File: src/rtl/scfifo_stream_reader.sv
// scfifo_stream_reader
//
// Read-side adapter for a single-clock, non-show-ahead FIFO (one-cycle read
// latency, read/dout/empty interface). Words are popped from the FIFO and
// presented as a valid/ready stream. A 2-entry output buffer, with reads
// issued against the buffer's free credit, sustains one word per clock with
// no bubbles and never drops a word.
//
// Ports:
//   clk        in   sole clock, rising edge
//   rst        in   synchronous reset, active-high
//   fifo_dout  in   FIFO read data, valid the cycle after fifo_read
//   fifo_empty in   FIFO empty flag
//   fifo_read  out  FIFO read strobe (combinational)
//   m_data     out  stream data, straight from the buffer head register
//   m_valid    out  stream valid
//   m_ready    in   stream ready from the consumer
//   buf_cnt    out  words held in the buffer, 0..2
//   word_cnt   out  32-bit pop counter, wraps; present only when the macro
//                   SCFIFO_STREAM_READER_CNT_EN is defined
module scfifo_stream_reader #(
  parameter int DW = 8
) (
  input  logic          clk,
  input  logic          rst,
  input  logic [DW-1:0] fifo_dout,
  input  logic          fifo_empty,
  output logic          fifo_read,
  output logic [DW-1:0] m_data,
  output logic          m_valid,
  input  logic          m_ready,
  output logic [1:0]    buf_cnt
`ifdef SCFIFO_STREAM_READER_CNT_EN
  ,
  output logic [31:0]   word_cnt
`endif
);

  logic [DW-1:0] buf_q [2];
  logic [DW-1:0] buf_d [2];
  logic [1:0]    buf_cnt_q;
  logic [1:0]    buf_cnt_d;
  logic          inflight_q;
  logic          pop;
  logic [2:0]    credit;
  logic [1:0]    cnt_after_pop;

  assign m_valid = (buf_cnt_q != 2'd0);
  assign m_data  = buf_q[0];
  assign buf_cnt = buf_cnt_q;
  assign pop     = m_valid & m_ready;

  // Words already owned by this block after this edge: buffered plus the one
  // in flight from the FIFO, minus the one leaving now. pop implies
  // buf_cnt >= 1, so the 3-bit difference never wraps below zero.
  assign credit    = {1'b0, buf_cnt_q} + {2'b00, inflight_q} - {2'b00, pop};
  assign fifo_read = ~rst & ~fifo_empty & (credit < 3'd2);

  assign cnt_after_pop = buf_cnt_q - {1'b0, pop};

  always_comb begin
    buf_d[0]  = buf_q[0];
    buf_d[1]  = buf_q[1];
    if (pop) begin
      buf_d[0] = buf_q[1];
    end
    // The arriving word lands behind whatever is left after the pop.
    if (inflight_q) begin
      if (cnt_after_pop == 2'd0) begin
        buf_d[0] = fifo_dout;
      end else begin
        buf_d[1] = fifo_dout;
      end
    end
    buf_cnt_d = cnt_after_pop + {1'b0, inflight_q};
  end

  always_ff @(posedge clk) begin
    if (rst) begin
      buf_q[0]   <= '0;
      buf_q[1]   <= '0;
      buf_cnt_q  <= 2'd0;
      inflight_q <= 1'b0;
    end else begin
      buf_q[0]   <= buf_d[0];
      buf_q[1]   <= buf_d[1];
      buf_cnt_q  <= buf_cnt_d;
      inflight_q <= fifo_read;
    end
  end

`ifdef SCFIFO_STREAM_READER_CNT_EN
  logic [31:0] word_cnt_q;

  always_ff @(posedge clk) begin
    if (rst) begin
      word_cnt_q <= 32'd0;
    end else if (pop) begin
      word_cnt_q <= word_cnt_q + 32'd1;
    end
  end

  assign word_cnt = word_cnt_q;
`endif

endmodule
File: config.mk
export PLATFORM = asap7
export DESIGN_NAME = scfifo_stream_reader
export DESIGN_NICKNAME = d
export VERILOG_FILES = /design/src/rtl/scfifo_stream_reader.sv
export SDC_FILE = /design/constraint.sdc
export NUM_CORES = 1
export LEC_CHECK = 0
export ABC_AREA = 1
export BUFFER_PORTS_ARGS = -buffer_cell BUFx2_ASAP7_75t_R
export CORE_AREA = 2.5 2.5 10.7 10.9
export CORNER = BC
export CTS_CLUSTER_DIAMETER = 10
export DETAILED_ROUTE_END_ITERATION = 10
export DIE_AREA = 0 0 13.2 13.4
export PLACE_DENSITY = 0.53
export SLEW_MARGIN = 20
export SYNTH_ARGS = -nofsm -noshare
export SYNTH_HDL_FRONTEND = slang
export SYNTH_SLANG_ARGS = --single-unit
File: constraint.sdc
# times in ps, capacitances in fF
create_clock -name clk -period 490 [get_ports clk]
set_input_delay 98 -clock clk [delete_from_list [all_inputs] [get_ports clk]]
set_output_delay 98 -clock clk [all_outputs]
set_load 0.5 [all_outputs]
==> results.py, run 1 <==
metrics = {
    "clocking": {
        "clock_sinks": 19,
        "cts.clk_slew.worst_paths_ps": 26,
        "clock_latency_ps": 35,
        "cts_tree": "built",
        "cts_max_level": 1,
        "clk_path_buf_depth": 2,
        "post_cts.repair.setup_buffers": 0,
        "cts.repair.resized": 0,
        "holdBufCountCts": 0,
        "numCtsBuffers": 3,
        "clock_tree.root_cell": "BUFx2_ASAP7_75t_R",
    },
    "synth": {
        "ys_top_cells_by_area": "DFFHQNx1_ASAP7_75t_R 30%, NOR2x1_ASAP7_75t_R 12%, AOI211x1_ASAP7_75t_R 7.7%",
        "post_synthesis_sequential_element_count": 19,
        "synthXorXnorAreaFrac_pct": 0,
        "combinational_family_with_the_most_area_after_synthesis": "simple AND/OR/NAND/NOR gates",
        "distinct_cell_type_count_after_synthesis": 18,
        "synthDominantAreaCellType": "DFFHQNx1_ASAP7_75t_R",
        "postSynthCellCount": 146,
        "yosys.area_share.adder_pct": 0,
        "synth-warning-count": 1,
        "post_synth_instance_area_um2": 18.3,
        "ys_seq_area_share_pct": 30.4,
        "area_share_of_and_or_nand_nor_cells_after_synthesis_pct": 36.0,
        "netlist.area_leader.share_pct": 30.4,
        "synth.avg_cell_area_um2": 0.125,
        "synth_nets": 158,
        "synthesized_area_fraction_occupied_by_ao_oa_aoi_and_oai_cells_pct": 17.3,
    },
    "die": {
        "fp.dieH_um": 13.4,
        "dieWidth_um": 13.2,
        "floorplan.initialDensity_pct": 27.6,
        "num_rows": 30,
        "core_area_um2": 66.0,
        "ports": 24,
        "die_footprint_um2": 177,
    },
    "sta": {
        "final_min_period_over_clock_period_pct": 80.4,
        "timing.slew.headroom_pct": 61.3,
        "worst_slack_setup_final_ps": 95.8,
        "max_clock_freq_ghz": 2.54,
        "layout_min_cycle_time_ps": 394,
        "finalSetupTns_ps": 0,
        "max_slew_violation_count": 0,
        "finClkSkew_ps": 2.79,
        "finalHoldViolations": 0,
        "report.final.setup_viol": 0,
        "rsz0062_at_grt": "false",
        "timing_worst_slew_pin_value_ps": 124,
    },
    "critical_path": {
        "regToRegSetupSlack_ps": 262,
        "arrival_ps": 296,
        "crit-reg2reg-launch": "buf_cnt[0]$_SDFF_PP0_",
        "slowest_stage": "OAI21x1_ASAP7_75t_R",
        "crit_type": "input port to primary output",
        "cp_max_fo": 18,
        "cp_data_required_time_ps": 392,
        "reg2reg_path_depth": 5,
        "type_of_element_capturing_the_critical_path": "primary output",
        "critical_path.n_buffers_inverters": 2,
        "worstSetupStartpointType": "input port",
        "critPathMostFrequentCell": "BUFx2_ASAP7_75t_R",
        "slowest_delay_ps": 57,
        "crit_family": "compound AO/OA/AOI/OAI gates",
        "r2r_end": "buf_q[0][5]$_SDFF_PP0_",
        "crit_path_cell_trace": "BUFx2, OAI21x1, NAND2x2, OA211x2, BUFx2",
    },
    "grt": {
        "grt_usage_pct": 2.11,
        "first_global_vias": 979,
        "globalRoute.totalOverflow": 0,
        "grt_first_pass_wirelength_um": 477,
        "maximum_number_of_pins_on_one_net_before_global_route_repair": 19,
    },
    "cells_and_area": {
        "nNetsFinal": 169,
        "antenna-diode-count": 0,
        "multi_input_area_um2": 9.72,
        "seq_area_um2": 5.54,
        "final_core_util_pct": 30.6,
        "fillers": 332,
        "area_delta_synth_final_pct": 10.7,
        "drive_above_1_share_pct": 23.1,
    },
    "drt": {
        "initialDrtViolationCount": 27,
        "dr_total_vias": 1001,
        "drt_pre_antenna_iters": 2,
        "ant_nets": 0,
        "detail_route.wirelength_um": 287,
        "remaining_drc_errors": 0,
        "routed_length_per_placed_instance_um": 1.33,
        "detail_route.vias_per_cell": 4.63,
    },
    "run_status": {
        "status": "completed",
    },
    "worst_hold_path": {
        "min_delay_path_depth": 1,
        "hold_path.class": "flop to flop",
        "hp-start": "buf_q[0][15]$_SDFFE_PP0P_",
        "endpoint_of_the_worst_hold_path": "buf_q[0][15]$_SDFFE_PP0P_",
    },
    "placement": {
        "dp_slack_ps": 95.0,
        "hpwl_um": 245,
        "io_buffer_count": 23,
        "finalWeightedCongestion": 0.473,
    },
    "power_and_ir_drop": {
        "ir_drop_v": 0.00117,
        "cellPowerDensity_nw_per_um2": 5660,
        "power.leakage_nw": 10.0,
    },
    "flow_run": {
        "drv.max_cap_violation_count": 0,
    },
}
==> power breakdown <==
| part | total [mW] | internal [mW] | switching, mW |
|---|---|---|---|
| Clock | 0.0299 | 0.0109 | 0.0189 |
| Sequential | 0.0634 | 0.0609 | 0.00243 |
| Combinational | 0.0212 | 0.00813 | 0.0131 |
| Total | 0.114 | 0.0800 | 0.0344 |
==> worst max-delay path by stage <==
stage          startpoint        end  depth (start not counted)
6_report          m_ready  fifo_read                          5
5_1_grt           m_ready  fifo_read                          5
4_1_cts           m_ready  fifo_read                          5
3_5_place_dp      m_ready  fifo_read                          5
3_3_place_gp      m_ready  fifo_read                          5
2_1_floorplan     m_ready  fifo_read                          5
==> placed cells by master, fill, tap and decap left out, drive strengths merged <==
master,n
DFFHQN,19
NAND3,8
BUF,27
NAND2,10
OAI21,3
INV,28
AND3,1
OA211,2
NOR2,28
NOR3,8
AOI211,8
AOI21,10
OR4,1
AND2,3
==> cell type report <==
cell class	instances	area share, %
sequential	19	27.4
multi-input combinational	82	48.1
timing repair buffer	23	8.30
clock buffer	4	1.44
tap	60	8.66
inverter	28	6.06
==> worst reg2reg max path, delay by kind of cell (launching register included) <==
kind	cells	stage delay, ps
and+or+nand+nor	3	88
AOI/OAI and AO/OA	2	70
DFF	1	58
==> kinds of logic after synthesis <==
kind of cell           count (synthesis)
AOI/OAI and AO/OA                     23
buffers and inverters                 45
DFF                                   19
and+or+nand+nor                       59
==> per-layer routing <==
| layer | up-vias | global-route usage (%) | wire length (um) |
|---|---|---|---|
| M7 | - | 0 | 0 |
| M6 | 0 | 0 | 0 |
| M5 | 0 | 0.662 | 10 |
| M4 | 12 | 1.79 | 37 |
| M3 | 37 | 3.05 | 102 |
| M2 | 488 | 4.95 | 136 |
| M1 | 464 | - | - |
==> cell usage after synthesis <==
master and count:
INVx1_ASAP7_75t_R 28, NOR2x1_ASAP7_75t_R 26, DFFHQNx1_ASAP7_75t_R 19, BUFx2_ASAP7_75t_R 13, AOI21x1_ASAP7_75t_R 10, AOI211x1_ASAP7_75t_R 8
NAND2x1_ASAP7_75t_R 8, NAND3x1_ASAP7_75t_R 8, NOR3x1_ASAP7_75t_R 8, AND2x2_ASAP7_75t_R 3, OAI21x1_ASAP7_75t_R 3, BUFx12f_ASAP7_75t_R 2
BUFx6f_ASAP7_75t_R 2, NAND2x2_ASAP7_75t_R 2, NOR2x2_ASAP7_75t_R 2, OA211x2_ASAP7_75t_R 2, AND3x1_ASAP7_75t_R 1, OR4x1_ASAP7_75t_R 1
==> registers in the layout, indices dropped and copies added (netlist names) <==
| signal | cells |
|---|---|
| buf_cnt | 2 |
| buf_q | 16 |
| inflight_q | 1 |
==> metrics by stage <==
step	hold WS, ps	power [mW]	std cells	instance area [um2]
CTS	41.4	0.116	216	20.2
global placement	40.3	0.0875	212	19.9
global route	42.4	0.118	216	20.2
floorplan	39.0	0.0845	146	18.3
detailed placement	40.1	0.0875	212	19.9
finish	40.9	0.114	216	20.2
Power figures use the tool's default switching activity.
==> run 2: changes to the inputs <==
==> constraint.sdc (replaced) <==
# times in ps, capacitances in fF
create_clock -name clk -period 375 [get_ports clk]
set_input_delay 75 -clock clk [delete_from_list [all_inputs] [get_ports clk]]
set_output_delay 75 -clock clk [all_outputs]
set_load 0.5 [all_outputs]
==> run 2 against run 1 <==
Compared with the run above: non-clock buffer count increased by 2; die area unchanged; sequential power increased by 28%; critical path type unchanged; critical endpoint unchanged; register-to-register slack got worse by 92 ps; combinational power increased by 41%; utilization increased by 0.51 points; clock skew decreased by 1.5 ps; first-iteration DRC count decreased by 89%.
==> results.py, run 2 (synthesis results as in run 1) <==
metrics = {
    "run_status": {
        "status": "completed",
    },
    "die": {
        "num_rows": 30,
        "core_area_um2": 66.0,
        "dieWidth_um": 13.2,
        "fp.dieH_um": 13.4,
        "ports": 24,
        "floorplan.initialDensity_pct": 27.6,
        "die_footprint_um2": 177,
    },
    "worst_hold_path": {
        "hold_path.class": "flop to flop",
        "min_delay_path_depth": 1,
    },
    "power_and_ir_drop": {
        "power.leakage_nw": 10.4,
        "power.combinational.fraction_pct": 18.1,
        "power.sequential.fraction_pct": 49.1,
        "internal_power_mw": 0.119,
        "p_sw_share_pct": 27.9,
        "cellPowerDensity_nw_per_um2": 8060,
        "p_sw_mw": 0.0461,
        "ir_drop_v": 0.00151,
        "pwr-share-clk_pct": 32.8,
    },
    "drt": {
        "dr_total_vias": 1016,
        "ant_nets": 0,
        "drt_pre_antenna_iters": 2,
        "routed_length_per_placed_instance_um": 1.39,
        "detail_route.wirelength_um": 304,
        "initialDrtViolationCount": 3,
        "remaining_drc_errors": 0,
        "detail_route.vias_per_cell": 4.66,
    },
    "placement": {
        "io_buffer_count": 23,
        "finalWeightedCongestion": 0.477,
        "hpwl_um": 245,
    },
    "sta": {
        "holdWs_ps": 40.8,
        "max_slew_violation_count": 0,
        "max_clock_freq_ghz": 3.50,
        "rsz0062_at_grt": "false",
        "finClkSkew_ps": 1.33,
        "finalHoldViolations": 0,
        "report.final.setup_viol": 0,
        "timing.slew.headroom_pct": 75.9,
        "layout_min_cycle_time_ps": 286,
        "timing_worst_slew_pin_value_ps": 77.0,
        "finalSetupTns_ps": 0,
        "final_min_period_over_clock_period_pct": 76.1,
    },
    "clocking": {
        "clock_latency_ps": 34,
        "cts_max_level": 1,
        "cts.clk_slew.worst_paths_ps": 25,
        "cts.repair.resized": 0,
        "clock_tree.root_cell": "BUFx2_ASAP7_75t_R",
        "post_cts.repair.setup_buffers": 0,
        "numCtsBuffers": 3,
        "holdBufCountCts": 0,
        "clock_sinks": 19,
        "clk_path_buf_depth": 2,
        "cts_tree": "built",
    },
    "critical_path": {
        "crit_type": "input port to primary output",
        "slowest_delay_ps": 40,
        "worstSetupStartpointType": "input port",
        "slowest_stage": "OA211x2_ASAP7_75t_R",
        "critPathMostFrequentCell": "BUFx2_ASAP7_75t_R",
        "cp_num_cells": 5,
        "arrival_ps": 211,
        "crit_path_cell_trace": "BUFx2, OAI21x1, NAND2x2, OA211x2, BUFx2",
        "crit_family": "compound AO/OA/AOI/OAI gates",
        "cp_data_required_time_ps": 300,
        "critical_path.n_buffers_inverters": 2,
        "reg2reg_path_depth": 6,
        "type_of_element_capturing_the_critical_path": "primary output",
        "cp_max_fo": 18,
    },
    "grt": {
        "first_global_vias": 937,
        "globalRoute.totalOverflow": 0,
        "grt_first_pass_wirelength_um": 499,
        "grt_usage_pct": 2.19,
        "maximum_number_of_pins_on_one_net_before_global_route_repair": 19,
    },
    "cells_and_area": {
        "drive_above_1_share_pct": 24.1,
        "final_common_cell": "INVx1_ASAP7_75t_R",
        "antenna-diode-count": 0,
        "most-common-layout-cells": "28 x INVx1_ASAP7_75t_R, 26 x NOR2x1_ASAP7_75t_R, 26 x BUFx2_ASAP7_75t_R",
        "fillers": 330,
        "nNetsFinal": 171,
        "largest_register_ff_count": 16,
        "multi_input_area_um2": 9.72,
        "register_containing_the_most_flip_flops_in_the_final_layout": "buf_q",
        "area_delta_synth_final_pct": 12.5,
        "seq_area_um2": 5.54,
    },
    "flow_run": {
        "drv.max_cap_violation_count": 0,
    },
}
[run 2: changes by cell type in the layout (fill, tap and decap cells not counted)]
cell	change
BUFx3_ASAP7_75t_R	+2
BUFx12_ASAP7_75t_R	+1
BUFx2_ASAP7_75t_R	-1
[run 2: metal layers]
layer,GRT usage [%],vias to the layer above,wire length (um)
M2,5.58,502,143
M3,3.07,34,121
M1,-,468,-
M6,0,0,0
M5,0.685,0,9
M7,0,-,0
M4,1.50,12,30
[run 2: path summary, 6_finish.rpt]
check,from,to,slack (ps)
max reg2reg,buf_cnt[0]$_SDFF_PP0_,buf_q[0][5]$_SDFF_PP0_,170
min,buf_q[0][8]$_SDFFE_PP0P_,buf_q[0][8]$_SDFFE_PP0P_,41
max,m_ready,fifo_read,89
min reg2reg,buf_q[0][8]$_SDFFE_PP0P_,buf_q[0][8]$_SDFFE_PP0P_,41
[run 2: final cells by class]
class / instances / share of cell area [%]
well taps: 60 / 8.52
clock buffers: 4 / 2.20
multi-input cells: 82 / 47.3
repair buffers: 25 / 9.01
flip-flops and latches: 19 / 27.0
inverters: 28 / 5.96
[run 2: metrics by stage]
| step | instance area (um2) | util [%] | total power [mW] | cells | setup slack, ps |
|---|---|---|---|---|---|
| finish | 20.5 | 31.1 | 0.166 | 218 | 89.5 |
| global route | 20.5 | 31.1 | 0.171 | 218 | 81.7 |
| CTS | 20.5 | 31.1 | 0.167 | 218 | 87.2 |
| detailed placement | 20.1 | 30.4 | 0.115 | 214 | 87.2 |
| global placement | 20.1 | 30.4 | 0.115 | 214 | 88.5 |
| floorplan | 18.3 | - | 0.110 | 146 | 125 |
[run 2: power groups by stage]
stage / clock [mW] / combinational, mW / sequential, mW
final: 0.0544 / 0.0299 / 0.0813
after global routing: 0.0574 / 0.0319 / 0.0815
after CTS: 0.0556 / 0.0305 / 0.0813
after detailed placement: 0 / 0.0305 / 0.0843
after global placement: 0 / 0.0305 / 0.0843
after floorplan: 0 / 0.0268 / 0.0837
[run 2: worst register-to-register path, delay by kind of cell (launching register included)]
family                 cells  stage delay, ps
buffers and inverters      1              30
DFF                        1              58
AOI/OAI and AO/OA          2              34
and+or+nand+nor            3              72
==> run 3: changes to the inputs <==
==> constraint.sdc (replaced) <==
# times in ps, capacitances in fF
create_clock -name clk -period 295 [get_ports clk]
set_input_delay 59 -clock clk [delete_from_list [all_inputs] [get_ports clk]]
set_output_delay 59 -clock clk [all_outputs]
set_load 0.5 [all_outputs]
==> run 3 against run 2 <==
Compared with the run above: global-route usage about the same; die area stayed put; setup slack lost 21 ps; largest power group unchanged; count of clock-buffer cells in the layout unchanged; register-to-register slack worse by 76 ps; non-clock buffer count is 2 higher; final cell count grew 0.92%; clock power shrank 10%; critical path type is now flop to primary output.
==> results.py, run 3 (synthesis results as in run 1) <==
metrics = {
    "run_status": {
        "status": "completed",
    },
    "sta": {
        "final_min_period_over_clock_period_pct": 76.7,
        "timing.slew.headroom_pct": 82.2,
        "rsz0062_at_grt": "false",
        "finalHoldViolations": 0,
        "finalSetupTns_ps": 0,
        "layout_min_cycle_time_ps": 226,
        "finClkSkew_ps": 2.16,
        "max_slew_violation_count": 0,
        "max_clock_freq_ghz": 4.42,
        "timing_worst_slew_pin_value_ps": 56.9,
        "report.final.setup_viol": 0,
    },
    "drt": {
        "remaining_drc_errors": 0,
        "detail_route.wirelength_um": 301,
        "initialDrtViolationCount": 34,
        "routed_length_per_placed_instance_um": 1.37,
        "detail_route.vias_per_cell": 4.73,
        "dr_total_vias": 1040,
        "drt_pre_antenna_iters": 2,
        "ant_nets": 0,
    },
    "clocking": {
        "clock_tree.root_cell": "BUFx2_ASAP7_75t_R",
        "cts.repair.resized": 0,
        "holdBufCountCts": 0,
        "cts_max_level": 1,
        "clk_path_buf_depth": 2,
        "clock_sinks": 19,
        "numCtsBuffers": 3,
        "cts.clk_slew.worst_paths_ps": 24,
        "clock_latency_ps": 34,
        "post_cts.repair.setup_buffers": 0,
        "cts_tree": "built",
    },
    "grt": {
        "grt_first_pass_wirelength_um": 497,
        "first_global_vias": 1030,
        "maximum_number_of_pins_on_one_net_before_global_route_repair": 18,
        "grt_usage_pct": 2.20,
        "globalRoute.totalOverflow": 0,
    },
    "die": {
        "ports": 24,
        "num_rows": 30,
        "dieWidth_um": 13.2,
        "core_area_um2": 66.0,
        "floorplan.initialDensity_pct": 27.6,
        "fp.dieH_um": 13.4,
        "die_footprint_um2": 177,
    },
    "power_and_ir_drop": {
        "power.leakage_nw": 10.4,
        "cellPowerDensity_nw_per_um2": 9260,
        "ir_drop_v": 0.00137,
        "report.power.total_mw": 0.190,
    },
    "worst_hold_path": {
        "hold_path.class": "input port to flop",
    },
    "cells_and_area": {
        "most-common-layout-cells": "28 x INVx1_ASAP7_75t_R, 27 x BUFx2_ASAP7_75t_R, 26 x NOR2x1_ASAP7_75t_R",
        "nNetsFinal": 173,
        "antenna-diode-count": 0,
        "final_common_cell": "INVx1_ASAP7_75t_R",
        "area_delta_synth_final_pct": 12.6,
        "final_core_util_pct": 31.1,
        "drive_above_1_share_pct": 25.0,
        "largest_register_ff_count": 16,
        "register_containing_the_most_flip_flops_in_the_final_layout": "buf_q",
    },
    "flow_run": {
        "drv.max_cap_violation_count": 0,
    },
    "placement": {
        "hpwl_um": 253,
        "io_buffer_count": 23,
        "finalWeightedCongestion": 0.491,
    },
    "critical_path": {
        "cp_max_fo": 14,
        "critical_path.n_buffers_inverters": 3,
        "crit_type": "flop to primary output",
        "worstSetupStartpointType": "flop",
        "crit_family": "buffers and inverters",
        "type_of_element_capturing_the_critical_path": "primary output",
        "slowest_stage": "DFFHQNx1_ASAP7_75t_R",
        "cp_data_required_time_ps": 236,
        "slowest_delay_ps": 37,
        "crit_path_cell_trace": "BUFx3, INVx1, NAND2x2, OA211x2, BUFx2",
        "arrival_ps": 167,
    },
}
run 3: changes by cell type in the layout (fill, tap and decap cells not counted):
cell,delta
BUFx12_ASAP7_75t_R,-1
BUFx2_ASAP7_75t_R,+1
BUFx3_ASAP7_75t_R,+2
run 3: stage by stage:
step	instance area (um2)	cells	setup WS, ps	hold WS, ps
finish	20.6	220	68.6	38.4
CTS	20.6	220	66.7	37.7
global route	20.6	220	61.9	38.1
global placement	20.3	216	64.9	40.4
detailed placement	20.3	216	63.1	40.0
floorplan	18.3	146	76.8	39.0
run 3: area by class of cell:
type                            instances  area (um2)
Timing Repair Buffer                   27        2.03
Inverter                               28        1.22
Fill cell                             344        45.5
Clock buffer                            4       0.292
Multi-Input combinational cell         82        9.72
Tap cell                               60        1.75
Sequential cell                        19        5.54
run 3: tightest hold or removal path: stages:
cell and delay [ps]:
BUFx2_ASAP7_75t_R 12, NOR2x1_ASAP7_75t_R 8, AOI211x1_ASAP7_75t_R 7
run 3: final timing paths:
path / start / end / slack, ps / cells past startpoint
max reg2reg: buf_cnt[0]$_SDFF_PP0_ / buf_q[0][4]$_SDFF_PP0_ / 94 / 6
max: inflight_q$_SDFF_PP0_ / fifo_read / 69 / 5
min: fifo_dout[5] / buf_q[0][13]$_SDFFE_PP0P_ / 38 / 3
min reg2reg: buf_q[0][13]$_SDFFE_PP0P_ / buf_q[0][13]$_SDFFE_PP0P_ / 41 / 1
run 3: report_power, final:
group          total, mW  internal, mW  switching (mW)  leakage, nW
Sequential         0.103         0.101         0.00204         3.11
Clock             0.0489        0.0182          0.0307        0.174
Combinational     0.0383        0.0142          0.0241         7.11
run 3: metal layers:
metal / routed length [um] / up-vias / global-route usage, % / share of wire, %
M7: 0 / - / 0 / 0
M6: 0 / 0 / 0 / 0
M5: 12 / 0 / 0.822 / 4.0
M4: 36 / 10 / 1.79 / 12
M3: 107 / 40 / 3.17 / 36
M2: 145 / 518 / 5.15 / 48
M1: - / 472 / - / -
